[src/rtl/xgmii_tx_scheduler.sv]
// xgmii_tx_scheduler: turns a 32-bit valid/ready MAC TX frame stream into XGMII column words.
// It inserts start/preamble, terminate and idle characters, holds the minimum inter-packet gap,
// freezes on encoder pause and aborts (error column + o_underrun pulse) frames that underrun.
// Ports: i_clk/i_reset (sync, active-high); i_tx_t* = frame stream in, o_tx_tready = accept;
//        o_xgmii_txd/txc/valid = registered column to encoder; i_xgmii_pause = encoder stall;
//        o_underrun = 1-cycle abort pulse, aligned with the 0xFE error column.
// Build option: define XGMII_TX_SCHED_DIC_EN to enable deficit idle count (d in 0..3).
module xgmii_tx_scheduler #(
  parameter int DATA_WIDTH = 32,
  parameter int CTRL_WIDTH = 4,
  parameter int MIN_IPG    = 12
) (
  input  logic                  i_clk,
  input  logic                  i_reset,
  input  logic [DATA_WIDTH-1:0] i_tx_tdata,
  input  logic [CTRL_WIDTH-1:0] i_tx_tkeep,
  input  logic                  i_tx_tvalid,
  input  logic                  i_tx_tlast,
  output logic                  o_tx_tready,
  output logic [DATA_WIDTH-1:0] o_xgmii_txd,
  output logic [CTRL_WIDTH-1:0] o_xgmii_txc,
  output logic                  o_xgmii_valid,
  input  logic                  i_xgmii_pause,
  output logic                  o_underrun
);

  localparam logic [31:0] IDLE_WORD  = 32'h07070707;
  localparam logic [31:0] START_WORD = 32'h555555FB;
  localparam logic [31:0] PRE_WORD   = 32'hD5555555;
  localparam logic [31:0] TERM_WORD  = 32'h070707FD;
  localparam logic [31:0] ERR_WORD   = 32'hFEFEFEFE;
  localparam logic [9:0]  IPG_MIN    = 10'(MIN_IPG);

  typedef enum logic [2:0] {ST_IDLE, ST_SOF2, ST_DATA, ST_TERM, ST_DROP} state_t;

  state_t      state_q, state_d;
  logic [31:0] txd_q, txd_d;
  logic [3:0]  txc_q, txc_d;
  logic [7:0]  ipg_q, ipg_d;
  logic        underrun_q, underrun_d;
  logic        valid_q;
  logic [7:0]  ipg_inc;
  logic        start_ok;

  // c counts idle bytes since the last T character; saturates so long gaps never wrap.
  assign ipg_inc = (ipg_q >= 8'd252) ? 8'd255 : ipg_q + 8'd4;

`ifdef XGMII_TX_SCHED_DIC_EN
  logic [1:0] dic_q, dic_d;
  logic [1:0] dic_start;
  logic [9:0] ipg_need;

  // Start may borrow up to 3 idle bytes; the borrowed amount is carried forward in d
  // so the long-run average gap still meets MIN_IPG.
  always_comb begin
    ipg_need  = {8'd0, dic_q} + IPG_MIN;
    start_ok  = ({2'd0, ipg_q} + 10'd3) >= ipg_need;
    dic_start = ({2'd0, ipg_q} >= ipg_need) ? 2'd0 : 2'(ipg_need - {2'd0, ipg_q});
  end
`else
  assign start_ok = {2'd0, ipg_q} >= IPG_MIN;
`endif

  // Beats are only taken while streaming or draining, never while the encoder is paused.
  assign o_tx_tready = !i_reset && !i_xgmii_pause &&
                       ((state_q == ST_DATA) || (state_q == ST_DROP));

  assign o_xgmii_txd   = txd_q;
  assign o_xgmii_txc   = txc_q;
  assign o_xgmii_valid = valid_q;
  assign o_underrun    = underrun_q;

  always_comb begin
    state_d    = state_q;
    txd_d      = txd_q;
    txc_d      = txc_q;
    ipg_d      = ipg_q;
    underrun_d = 1'b0;
`ifdef XGMII_TX_SCHED_DIC_EN
    dic_d      = dic_q;
`endif
    // A paused cycle holds every piece of state, including any pending abort decision.
    if (!i_xgmii_pause) begin
      case (state_q)
        ST_IDLE: begin
          if (i_tx_tvalid && start_ok) begin
            txd_d   = START_WORD;
            txc_d   = 4'b0001;
            state_d = ST_SOF2;
`ifdef XGMII_TX_SCHED_DIC_EN
            dic_d   = dic_start;
`endif
          end else begin
            txd_d = IDLE_WORD;
            txc_d = 4'hF;
            ipg_d = ipg_inc;
          end
        end
        ST_SOF2: begin
          txd_d   = PRE_WORD;
          txc_d   = 4'h0;
          state_d = ST_DATA;
        end
        ST_DATA: begin
          if (!i_tx_tvalid || (!i_tx_tlast && (i_tx_tkeep != 4'hF))) begin
            // Starved source or short non-last beat: poison the frame and drain the rest.
            txd_d      = ERR_WORD;
            txc_d      = 4'hF;
            ipg_d      = 8'd0;
            underrun_d = 1'b1;
            state_d    = (i_tx_tvalid && i_tx_tlast) ? ST_IDLE : ST_DROP;
          end else if (!i_tx_tlast) begin
            txd_d = i_tx_tdata;
            txc_d = 4'h0;
          end else begin
            case (i_tx_tkeep)
              4'hF: begin
                // Full last beat: T goes in the following column.
                txd_d   = i_tx_tdata;
                txc_d   = 4'h0;
                state_d = ST_TERM;
              end
              4'b0001: begin
                txd_d   = {16'h0707, 8'hFD, i_tx_tdata[7:0]};
                txc_d   = 4'b1110;
                ipg_d   = 8'd3;
                state_d = ST_IDLE;
              end
              4'b0011: begin
                txd_d   = {8'h07, 8'hFD, i_tx_tdata[15:0]};
                txc_d   = 4'b1100;
                ipg_d   = 8'd2;
                state_d = ST_IDLE;
              end
              4'b0111: begin
                txd_d   = {8'hFD, i_tx_tdata[23:0]};
                txc_d   = 4'b1000;
                ipg_d   = 8'd1;
                state_d = ST_IDLE;
              end
              default: begin
                // Non-contiguous or empty last-beat keep cannot be encoded: abort.
                txd_d      = ERR_WORD;
                txc_d      = 4'hF;
                ipg_d      = 8'd0;
                underrun_d = 1'b1;
                state_d    = ST_IDLE;
              end
            endcase
          end
        end
        ST_TERM: begin
          txd_d   = TERM_WORD;
          txc_d   = 4'hF;
          ipg_d   = 8'd4;
          state_d = ST_IDLE;
        end
        ST_DROP: begin
          txd_d = IDLE_WORD;
          txc_d = 4'hF;
          ipg_d = ipg_inc;
          if (i_tx_tvalid && i_tx_tlast) state_d = ST_IDLE;
        end
        default: state_d = ST_IDLE;
      endcase
    end
  end

  always_ff @(posedge i_clk) begin
    if (i_reset) begin
      state_q    <= ST_IDLE;
      txd_q      <= IDLE_WORD;
      txc_q      <= 4'hF;
      ipg_q      <= 8'd255;
      underrun_q <= 1'b0;
      valid_q    <= 1'b0;
`ifdef XGMII_TX_SCHED_DIC_EN
      dic_q      <= 2'd0;
`endif
    end else begin
      state_q    <= state_d;
      txd_q      <= txd_d;
      txc_q      <= txc_d;
      ipg_q      <= ipg_d;
      underrun_q <= underrun_d;
      // Valid marks a column freshly produced on this edge; paused edges repeat the old one.
      valid_q    <= !i_xgmii_pause;
`ifdef XGMII_TX_SCHED_DIC_EN
      dic_q      <= dic_d;
`endif
    end
  end

endmodule

[config.mk]
export PLATFORM = ihp-sg13g2
export DESIGN_NAME = xgmii_tx_scheduler
export DESIGN_NICKNAME = d
export VERILOG_FILES = /design/src/rtl/xgmii_tx_scheduler.sv
export SDC_FILE = /design/constraint.sdc
export NUM_CORES = 1
export LEC_CHECK = 0
export BUFFER_PORTS_ARGS = -buffer_cell sg13g2_buf_2
export CORE_AREA = 18 18 115 118
export CTS_BUF_LIST = sg13g2_buf_16
export CTS_CLUSTER_SIZE = 7
export DETAILED_ROUTE_END_ITERATION = 8
export DIE_AREA = 0 0 133 136
export GPL_ROUTABILITY_DRIVEN = 0
export HOLD_SLACK_MARGIN = 0.12
export PLACE_DENSITY = 0.8
export RECOVER_POWER = 50
export SKIP_LAST_GASP = 1
export SYNTH_ARGS = -nofsm -noshare
export SYNTH_HDL_FRONTEND = slang
export SYNTH_SLANG_ARGS = --single-unit
[constraint.sdc]
create_clock -name i_clk -period 1.8 [get_ports i_clk]
set_clock_uncertainty 0.2 [all_clocks]
set_input_delay 0.36 -clock i_clk [delete_from_list [all_inputs] [get_ports i_clk]]
set_output_delay 0.36 -clock i_clk [all_outputs]
set_load 0.05 [all_outputs]
### After elaboration in Yosys (flattened, before gate mapping)

Index checks and enable logic that the tools add are counted.

* bitwise logic cells: 2
* multiplexer cells: 26
* reduce and logical (&&, ||, !) cells: 22
* equality and inequality tests: 14
* order comparisons: 2
* add/subtract/negate cells: 1

Operator list (count)
* $pmux W32 S5: 1
* $pmux W32 S4: 1
* $mux W32: 2
* $pmux W8 S4: 2
* $mux W8: 4
* $pmux W4 S4: 2
* $mux W31: 1
* $mux W3: 5
* $mux W4: 3
* $pmux W3 S4: 1
* $add A8 B3 Y8 const B: 1
* $ge A8 B4 Y1 const B: 1
* $ge A8 B8 Y1 const B: 1
* $reduce_bool A4 Y1: 2
* $eq A3 B2 Y1 const B: 2
* $logic_and A1 B1 Y1: 5
* $reduce_and A5 Y1: 1
* $reduce_bool A5 Y1: 1
* $eq A4 B1 Y1 const B: 1
* $eq A4 B2 Y1 const B: 1
* $eq A4 B3 Y1 const B: 1
* $eq A4 B4 Y1 const B: 1
* $logic_not A1 Y1: 4
* $ne A2 B2 Y1 const B: 2
* 16 further kinds: 21

* flip-flop bits (word level): 49
* output and inout port bits: 39
* word-level logic and storage cells: 73

### Logic depth before layout (Yosys ltp)

Gate-level depths: netlist of the first run.

* depth after elaboration: 5
* mapped depth: 7
* mapped depth without buffers: 5

### Least setup slack after synthesis of the first run

OpenSTA, ideal clock, no wires.

* kind: input to output
* start: in i_reset
* end: out o_tx_tready
* arrival: 1.328 ns
* stages: 3
* path buffers: 2
* slack: -0.088 ns
* required time: 1.240 ns
* cells stage by stage: buf_1 -> buf_1 -> nor4_1

* longest elaborated chain between the ends: 3

RTL lines
* start, declared: line 14 `input logic i_reset,`
* $logic_not A1 Y1: line 65 `assign o_tx_tready = !i_reset && !i_xgmii_pause &&`
* $logic_and A1 B1 Y1 (2 in series): line 65
* end, declared: line 19 `output logic o_tx_tready,`

Every way passes these cells.

### Final worst setup path of the first run

* start: reg state_q[1]
* end: reg txd_q[27] (netlist: o_xgmii_txd[27])

* longest elaborated chain between the ends: 3
* elaborated cells between the ends (all ways): 8

RTL lines
* start, declared: line 36 `state_t state_q, state_d;`
* start signal, assigned: line 181 `state_q <= state_d;`
* $eq A3 B2 Y1 (tied with other cells): line 84 `case (state_q)`
* $reduce_bool A5 Y1 (no source line)
* $reduce_and A2 Y1 (no source line)
* end signal, assigned: line 182 `txd_q <= txd_d;`
* end, declared: line 37 `logic [31:0] txd_q, txd_d;`

Parallel ways exist; a longest one is shown, timed or not.
A chain may end at the register's enable or synchronous reset.

==> results of run 1 <==
-- worst paths after layout --
kind	startpoint	to	slack (ns)	cells after the start
setup / recovery	state_q[1]	o_xgmii_txd[27]	0.21	8
hold / removal	o_xgmii_txd[20]	o_xgmii_txd[20]	0.13	2
setup reg to reg	state_q[1]	o_xgmii_txd[27]	0.21	8
hold reg to reg	o_xgmii_txd[20]	o_xgmii_txd[20]	0.13	2
-- synth_stat cells, types with 3 or more instances --
cell type,count
dfrbpq_1,47
nor3_1,3
nand3_1,9
nor2_1,24
buf_1,12
buf_2,5
nor4_1,6
nand3b_1,3
a21oi_1,36
or2_1,5
inv_1,13
nand4_1,3
o21ai_1,59
nand2_1,31
a22oi_1,9
a221oi_1,5
nand2b_1,9
a21o_1,6
nor2b_1,3
and2_1,22
-- cells by family (layout without fill, tap and decap cells) --
family / after synthesis / in the layout / share of synthesized area
buffers and inverters: 32 / 139 / 0.0480
and+or+nand+nor: 127 / 127 / 0.232
xor gates and xnor gates: 1 / 1 / 0.00300
DFF: 47 / 47 / 0.476
other: 1 / 47 / 0.00150
muxes: 1 / 1 / 0.00375
AOI/OAI and AO/OA: 117 / 117 / 0.235
-- timing repair --
item,in CTS,in global routing
endpoints found under the hold margin,8,0
hold buffers,8,0
setup buffers,0,0
-- final cells by class --
type / instances / share of cell area
multi-input combinational: 246 / 0.359
sequential: 47 / 0.358
timing repair buffer: 116 / 0.154
clock buffer: 9 / 0.0636
tie: 47 / 0.0531
inverter: 13 / 0.0110
clock inverter: 1 / 0.000847
-- sequential cells by signal, indices dropped and copies added, names as in the netlist --
signal and flops:
state_q 3, ipg_q 6, o_xgmii_txd 32, o_underrun 1
o_xgmii_txc 4, o_xgmii_valid 1
-- critical path, cell delays in order, from the launching register on --
cell and delay, ns:
dfrbpq_1 0.25, buf_1 0.12, buf_1 0.11, nor2_2 0.09, o21ai_1 0.15, buf_1 0.20, buf_1 0.18, nand2_1 0.09
a21oi_1 0.07
-- power by group through the flow --
stage               sequential [µW]  combinational (µW)  clock, µW
floorplan                      1550                 193          0
global placement               1470                 393          0
detailed placement             1470                 400          0
CTS                            1460                 409       1050
global route                   1470                 438       1090
finish                         1460                 400       1040
-- metal layers --
layer   part of all wire  vias up
Metal5                 0        -
Metal4             0.043        0
Metal3              0.42       92
Metal2              0.53     1219
Metal1                 -     1441
-- per-stage QoR --
stage                     std cells  setup WS, ns   util  hold slack [ns]
final                           479         0.213  0.677            0.129
after global routing            479        0.0696  0.677            0.143
after CTS                       479         0.242  0.685            0.132
after detailed placement        461         0.150  0.628           0.0766
after global placement          461         0.160  0.628           0.0701
after floorplan                 372         0.194      -            0.104
==> summary.txt, run 1 <==
Status
  • Status: completed

Pwr
  • Combinational share of power: 0.138
  • Sw frac: 0.209
  • Seq pwr share: 0.504
  • PwrDens: 452 nW/µm²
  • Leak: 0.225 µW
  • Power Total: 2900 µW
  • VDD IR max: 5.87 mV
  • Clock Power Share: 0.358
  • Int Pwr: 2300 µW
  • Sw Pwr: 607 µW

Cells and area
  • Sequential cell area: 2300 µm²
  • Share of layout cells above drive strength 1: 0.121
  • Commonest non-fill, non-tap cells in the layout: buf_1, o21ai_1, dfrbpq_1, tiehi, buf_2
  • Filler instances: 512
  • Diode count: 0
  • Area of the multi-input gates: 2300 µm²
  • Post-route cell area: 6420 µm²
  • NumNets Final: 521
  • Most common library cell in the layout ignoring fill and taps: buf_1
  • Area growth syn-to-layout: 32.8%

Placement
  • Post-DP Area: 5950 µm²
  • Hpwl dp: 9050 µm
  • Buffers on Ports: 79

Logic synthesis
  • Synth area leaders: dfrbpq_1, o21ai_1, a21oi_1, nand2_1, and2_1
  • Synth Instances: 326
  • Top-area cell type share of the netlist area: 0.476
  • Unique cell type count in the Yosys netlist: 32
  • Yosys reg bits: 47
  • Synth area leader: dfrbpq_1
  • Ys flop type: dfrbpq_1
  • Synth Area per Inst: 14.8 µm²
  • Synthesized cell area: 4840 µm²
  • Synth warn: 1
  • Register area share after synthesis: 0.476

Global route
  • Grt peak-use layer: Metal2
  • GR Util Metal4: 0.00298
  • Pin count of the biggest net entering global routing: 9
  • Antenna violations before repair: 0
  • First-pass GRT wire length: 17,700 µm
  • Grt total ovfl: 0
  • Metal2 usage: 0.239
  • Vias in the first global route: 2,736
  • Metal3 usage in global routing: 0.128
  • Total GRT Usage: 0.0883

Critical path
  • WP data required: 1.63 ns
  • Max FO, Critical Path: 8
  • CP Class: flop to flop
  • Crit. End Element: flop
  • Worst Path Arrival: 1.42 ns
  • Critical path launch point type: flop

Route
  • Initial DRC Count: 194
  • Wire per inst: 23.7 µm
  • Metal2 Routed Length: 6050 µm
  • Vias per Instance: 5.75
  • Wire length on Metal4: 491 µm
  • DR vias: 2,752
  • DRT Wirelength: 11,300 µm
  • DRC: 0
  • Metal3 WL: 4800 µm
  • DRT Pass-1 Iters: 4
  • Final antenna-violating net count: 0

Die
  • DIE WIDTH: 133 µm
  • Row Count: 26
  • # IOs: 80
  • Initial core utilization: 0.510
  • Tapcells: 0
  • CORE AREA: 9480 µm²
  • Die Y-Extent: 136 µm
  • Die area: 18,100 µm²

Timing
  • Final setup vio count: 0
  • Final Max Slew Viols: 0
  • RSZ-0062 raised after global routing: false
  • Final Cycle Share: 0.882
  • Final period demand of the worst path: 1.59 ns
  • Setup TNS: 0 ns
  • Worst slew pin tran: 0.397 ns
  • Final Hold Vio Count: 0
  • Slew margin rel.: 0.842
  • Max-fanout violation count: 0
  • Achievable Freq: 630 MHz

Clock network
  • CTS H-tree lvls: 3
  • Clock tree buffer depth: 2
  • Worst-Skew Late Latency: 0.16 ns
  • CTS tree: built
  • Num Clock Sinks: 47
  • Root Buffer: buf_16
  • Cts repair resizes: 0
  • CTS clock-pin slew for the worst setup and hold paths: 0.02 ns
  • Total CTS buffers: 9

Flow run
  • Max Cap Violations: 0

Worst hold path
  • HP Class: flop to flop
Note: power is estimated with default switching activity, not from simulation.
==> run 2: changes to the inputs <==
--- a/config.mk
+++ b/config.mk
@@ -6,14 +6,13 @@
 export NUM_CORES = 1
 export LEC_CHECK = 0
 export BUFFER_PORTS_ARGS = -buffer_cell sg13g2_buf_2
-export CORE_AREA = 18 18 115 118
+export CORE_AREA = 18 18 92 149
 export CTS_BUF_LIST = sg13g2_buf_16
 export CTS_CLUSTER_SIZE = 7
 export DETAILED_ROUTE_END_ITERATION = 8
-export DIE_AREA = 0 0 133 136
-export GPL_ROUTABILITY_DRIVEN = 0
+export DIE_AREA = 0 0 110 167
 export HOLD_SLACK_MARGIN = 0.12
-export PLACE_DENSITY = 0.8
+export PLACE_DENSITY = 0.77
 export RECOVER_POWER = 50
 export SKIP_LAST_GASP = 1
 export SYNTH_ARGS = -nofsm -noshare
==> run 2 against run 1 <==
  * Setup slack got worse by 0.018 ns
  * Power about the same
  * Via count increased by 5.0%
  * Core utilization about the same
  * Combinational power about the same
  * Worst hold slack got worse by 0.011 ns
  * Global-route usage increased by 0.54 points
  * Sequential share of layout area increased by 0.17 points
  * Non-clock buffer count decreased by 2
  * Clock-buffer cell count unchanged
  * Critical path depth decreased by 1
  * Maximum frequency decreased by 1.1%
==> summary.txt, run 2 (synthesis results as in run 1) <==
Placement
  • Place WS: 0.110 ns (-0.0402 ns)
  • Hpwl dp: 9430 µm (+4.2%)
  • Routability cong.: 0.495
  • Buffers on Ports: 79 (unchanged)

Timing
  • Final setup vio count: 0 (unchanged)
  • Final Hold Vio Count: 0 (unchanged)
  • Achievable Freq: 623 MHz (-1.1%)
  • Final period demand of the worst path: 1.61 ns (+0.0183 ns)
  • Final Max Slew Viols: 0 (unchanged)
  • RSZ-0062 raised after global routing: false
  • Final Cycle Share: 0.892 (+0.0102)
  • Slew margin rel.: 0.824 (-0.0173)
  • Worst slew pin tran: 0.441 ns (+0.0434 ns)
  • Setup TNS: 0 ns (unchanged)
  • Final WS setup: 0.195 ns (-0.0183 ns)
  • Max-fanout violation count: 0 (unchanged)
  • Hold slack final: 0.118 ns (-0.0114 ns)

Worst hold path
  • Hold Path Cell Cnt: 2 (unchanged)
  • HP Class: flop to flop
  • Hold Startpoint: o_xgmii_txd[2]
  • Hold endpoint: o_xgmii_txd[2]

Critical path
  • Worst Reg-to-Reg Cells: 7 (-1)
  • R2R setup slack: 0.19 ns (-0.02 ns)
  • Crit. End Element: flop
  • CP Class: flop to flop
  • Worst Path Arrival: 1.44 ns (+0.02 ns)
  • CP max stage delay: 0.24 ns (about the same)
  • Worst path slowest cell: a21oi_1
  • Critical path launch point type: flop
  • Cells along the critical path: buf_2 -> or2_1 -> a21oi_1 -> buf_1 -> buf_1 -> o21ai_1 -> a21oi_1
  • WP data required: 1.63 ns (about the same)
  • Buf/Inv on CP: 3 (-1)
  • Reg-to-reg endpoint: o_xgmii_txd[12]
  • Max FO, Critical Path: 8 (unchanged)
  • Reg-to-Reg Start: state_q[1]
  • Gate family responsible for the most delay along the worst path: buffers and inverters

Route
  • Metal3 WL: 4300 µm (-10%)
  • DR vias: 2,889 (+5.0%)
  • Wire per inst: 25.3 µm (+6.8%)
  • Final antenna-violating net count: 0 (unchanged)
  • DRT Pass-1 Iters: 4 (unchanged)
  • DRT Wirelength: 12,100 µm (+6.3%)
  • Wire length on Metal4: 1040 µm (+110%)
  • DRC: 0 (unchanged)
  • Vias per Instance: 6.06 (+5.4%)
  • Initial DRC Count: 227 (+17%)
  • Metal2 Routed Length: 6720 µm (+11%)

Die
  • Die Y-Extent: 167 µm (+23%)
  • Tapcells: 0 (unchanged)
  • DIE WIDTH: 110 µm (-17%)
  • CORE AREA: 9440 µm² (-0.46%)
  • Initial core utilization: 0.512 (+0.00235)
  • Row Count: 34 (+31%)
  • # IOs: 80 (unchanged)
  • Die area: 18,400 µm² (+1.6%)

Global route
  • Grt total ovfl: 0 (unchanged)
  • Vias in the first global route: 2,687 (-1.8%)
  • Total GRT Usage: 0.0938 (+0.00545)
  • First-pass GRT wire length: 18,500 µm (+5.0%)
  • Antenna violations before repair: 0 (unchanged)
  • Pin count of the biggest net entering global routing: 9 (unchanged)

Pwr
  • VDD IR max: 4.88 mV (-17%)
  • Power Total: 2900 µW (about the same)
  • Leak: 0.224 µW (-0.48%)
  • PwrDens: 454 nW/µm² (+0.43%)

Clock network
  • Total CTS buffers: 9 (unchanged)
  • Clock tree buffer depth: 2 (unchanged)
  • Num Clock Sinks: 47 (unchanged)
  • CTS tree: built
  • CTS clock-pin slew for the worst setup and hold paths: 0.02 ns (about the same)
  • Cts repair resizes: 0 (unchanged)
  • Worst-Skew Late Latency: 0.16 ns (about the same)
  • CTS H-tree lvls: 3 (unchanged)
  • Root Buffer: buf_16

Cells and area
  • Core Util, Final: 0.677 (about the same)
  • Filler instances: 506 (-1.2%)
  • Area growth syn-to-layout: 32.2%
  • Commonest non-fill, non-tap cells in the layout: buf_1, o21ai_1, dfrbpq_1, tiehi, buf_2
  • Diode count: 0 (unchanged)
  • Max reg flops: 32 (unchanged)
  • NumNets Final: 519 (-0.38%)
  • Most common library cell in the layout ignoring fill and taps: buf_1
  • Share of layout cells above drive strength 1: 0.117 (-0.00369)

Flow run
  • Max Cap Violations: 0 (unchanged)

Status
  • Status: completed
## run 2: cell types whose count changed in the layout (fill, tap and decap cells not counted), sizes merged
cell / before / now
buf: 117 / 116
dlygate4sd3: 8 / 7
## run 2: final cells by class
type	count	area [µm²]	share of cell area
timing repair buffer	114	965	0.151
sequential	47	2300	0.360
tie	47	341	0.0534
multi-input combinational	246	2300	0.360
clock buffer	9	408	0.0639
inverter	13	70.8	0.0111
clock inverter	1	5.44	0.000852
## run 2: worst max-delay path by stage
stage,from,endpoint,slack (ns),cells past startpoint
after floorplan,i_reset,o_tx_tready,0.19,3
after global placement,i_tx_tvalid,o_xgmii_txd[1],0.12,6
after detailed placement,i_tx_tkeep[2],o_xgmii_txd[1],0.11,7
after CTS,state_q[0],o_xgmii_txd[5],0.21,7
after global routing,state_q[1],o_xgmii_txd[20],0.07,7
final,state_q[1],o_xgmii_txd[12],0.19,7
## run 2: stage by stage
stage,cell area (µm²),std cells
2_1_floorplan,5180,372
3_3_place_gp,5940,460
3_5_place_dp,5940,460
4_1_cts,6470,477
5_1_grt,6390,477
6_report,6390,477
## run 2: what timing repair did
action,in CTS,in global routing
hold endpoints to repair,7,0
setup buffers,0,0
hold buffers,7,0
## run 2: worst reg2reg max path, stage by stage, from the launching register on
cell      delay, ns
dfrbpq_1       0.22
buf_2          0.14
or2_1          0.11
a21oi_1        0.24
buf_1          0.24
buf_1          0.17
o21ai_1        0.08
a21oi_1        0.08
## run 2: layer usage
metal | track usage | share of wire
Metal2 | 0.281 | 0.56
Metal3 | 0.111 | 0.36
Metal4 | 0.00731 | 0.086
Metal5 | 0 | 0
## run 2: power breakdown
part           internal, µW  switching, µW
clock                   727            308
sequential             1440           26.8
combinational           129            273
==> run 3: changes to the inputs <==
==> constraint.sdc (replaced) <==
create_clock -name i_clk -period 1.5 [get_ports i_clk]
set_clock_uncertainty 0.2 [all_clocks]
set_input_delay 0.3 -clock i_clk [delete_from_list [all_inputs] [get_ports i_clk]]
set_output_delay 0.3 -clock i_clk [all_outputs]
set_load 0.05 [all_outputs]
==> run 3 against run 2 <==
  * Register-to-register slack lost 0.10 ns
  * Core utilization grew 3.7 points
  * Sequential cell count is the same
  * Wire length grew 2.7%
  * Critical path depth shrank 3
  * First-iteration DRC count grew 58%
  * Power grew 22%
  * Sequential share of layout area shrank 1.8 points
  * Final cell count grew 8.0%
  * Critical path type is now flop to primary output
  * Largest power group unchanged
==> summary.txt, run 3 (synthesis results as in run 1) <==
Status
  • Status: completed

Critical path
  • CP max stage delay: 0.23 ns (about the same)
  • Worst path slowest cell: dfrbpq_2
  • Cells along the critical path: buf_1 -> xnor2_1 -> nor4_2 -> buf_4
  • Worst Path Arrival: 0.93 ns (-0.51 ns)
  • Max FO, Critical Path: 8 (unchanged)
  • Critical path launch point type: flop
  • WP data required: 1.00 ns (-0.63 ns)
  • CP Class: flop to primary output
  • Crit. End Element: primary output

Global route
  • Grt total ovfl: 0 (unchanged)
  • Antenna violations before repair: 0 (unchanged)
  • Total GRT Usage: 0.0968 (+0.00302)
  • Vias in the first global route: 2,841 (+5.7%)
  • Pin count of the biggest net entering global routing: 9 (unchanged)
  • First-pass GRT wire length: 19,200 µm (+3.6%)

Flow run
  • Max Cap Violations: 0 (unchanged)

Cells and area
  • Share of layout cells above drive strength 1: 0.142 (+0.0243)
  • Post-route cell area: 6740 µm² (+5.4%)
  • Core Util, Final: 0.714 (+0.0365)
  • Commonest non-fill, non-tap cells in the layout: buf_1, o21ai_1, buf_2, tiehi, dfrbpq_1
  • Max reg flops: 32 (unchanged)
  • NumNets Final: 557 (+7.3%)
  • Most common library cell in the layout ignoring fill and taps: buf_1
  • Diode count: 0 (unchanged)
  • Area growth syn-to-layout: 39.3%

Clock network
  • Total CTS buffers: 9 (unchanged)
  • Worst-Skew Late Latency: 0.16 ns (about the same)
  • Root Buffer: buf_16
  • CTS H-tree lvls: 3 (unchanged)
  • Clock tree buffer depth: 2 (unchanged)
  • CTS tree: built
  • Num Clock Sinks: 47 (unchanged)
  • CTS clock-pin slew for the worst setup and hold paths: 0.02 ns (about the same)

Route
  • Initial DRC Count: 359 (+58%)
  • DRT Pass-1 Iters: 5 (+1)
  • Wire per inst: 24.0 µm (-4.9%)
  • DR vias: 2,979 (+3.1%)
  • DRT Wirelength: 12,400 µm (+2.7%)
  • Vias per Instance: 5.78 (-4.5%)
  • DRC: 0 (unchanged)
  • Final antenna-violating net count: 0 (unchanged)

Placement
  • Routability cong.: 0.500 (+1.0%)
  • Post-DP Area: 6160 µm² (+3.7%)
  • Place WS: -0.0201 ns (-0.130 ns)
  • Hpwl dp: 9820 µm (+4.1%)
  • Buffers on Ports: 79 (unchanged)

Die
  • Row Count: 34 (unchanged)
  • Initial core utilization: 0.512 (unchanged)
  • Tapcells: 0 (unchanged)
  • DIE WIDTH: 110 µm (unchanged)
  • Die area: 18,400 µm² (unchanged)
  • CORE AREA: 9440 µm² (unchanged)
  • # IOs: 80 (unchanged)
  • Die Y-Extent: 167 µm (unchanged)

Timing
  • Slew margin rel.: 0.894 (+0.0693)
  • Achievable Freq: 701 MHz
  • Final period demand of the worst path: 1.43 ns
  • Final Hold Vio Count: 0 (unchanged)
  • Final Max Slew Viols: 0 (unchanged)
  • Setup TNS: 0 ns (unchanged)
  • Final WS setup: 0.0744 ns (-0.120 ns)
  • Worst slew pin tran: 0.267 ns (-0.174 ns)
  • Final Cycle Share: 0.950
  • Max-fanout violation count: 0 (unchanged)
  • Final setup vio count: 0 (unchanged)

Pwr
  • VDD IR max: 5.91 mV (+21%)
  • Leak: 0.202 µW (-9.9%)
  • PwrDens: 525 nW/µm² (+16%)

Worst hold path
  • HP Class: flop to flop
-- run 3: changes by cell type in the layout (fill, tap and decap cells not counted), sizes merged --
| cell | before | now |
|---|---|---|
| buf | 116 | 152 |
| dlygate4sd3 | 7 | 9 |
-- run 3: path summary, 6_finish.rpt --
path,start,to,slack (ns),depth (start not counted)
worst max-delay path,state_q[2],o_tx_tready,0.07,4
worst min-delay path,o_xgmii_txd[2],o_xgmii_txd[2],0.12,2
worst max register to register,ipg_q[7],ipg_q[3],0.09,8
worst min register to register,o_xgmii_txd[2],o_xgmii_txd[2],0.12,2
-- run 3: routing by layer --
metal | vias to the layer above | track usage | routed length [µm]
Metal1 | 1516 | - | -
Metal2 | 1327 | 0.289 | 7210
Metal3 | 131 | 0.114 | 4270
Metal4 | 5 | 0.00940 | 877
Metal5 | - | 0 | 27
-- run 3: worst max-delay path, delay by kind of cell, from the launching register on --
kind | cells | cell delay (ns)
AND/OR/NAND/NOR | 1 | 0.12
buffers and inverters | 2 | 0.31
flip-flops | 1 | 0.23
XOR/XNOR | 1 | 0.10
-- run 3: layout make-up --
type | count | area [µm²]
fillers | 504 | 2700
flip-flops and latches | 47 | 2310
multi-input cells | 246 | 2300
repair buffers | 152 | 1300
clock buffers | 9 | 408
tie cells | 47 | 341
inverters | 13 | 70.8
clock inverters | 1 | 5.44
-- run 3: per-stage QoR --
step	instances	total power, µW	hold slack [ns]
final	515	3530	0.121
after global routing	515	3650	0.130
after CTS	509	3540	0.121
after detailed placement	489	2270	0.0779
after global placement	489	2270	0.0731
after floorplan	372	2090	0.104
-- run 3: where the power goes --
| part | total [µW] | switching (µW) | internal, µW |
|---|---|---|---|
| logic | 523 | 340 | 183 |
| clock network | 1250 | 381 | 873 |
| registers | 1760 | 30.0 | 1730 |
-- run 3: timing repair --
| action | in CTS | in global routing |
|---|---|---|
| endpoints found under the setup margin | 1 | 30 |
| resized for setup | 0 | 11 |
| hold endpoints to repair | 9 | 0 |
| setup buffers | 1 | 6 |
| hold buffers | 9 | 0 |
| pin swaps | 1 | 4 |
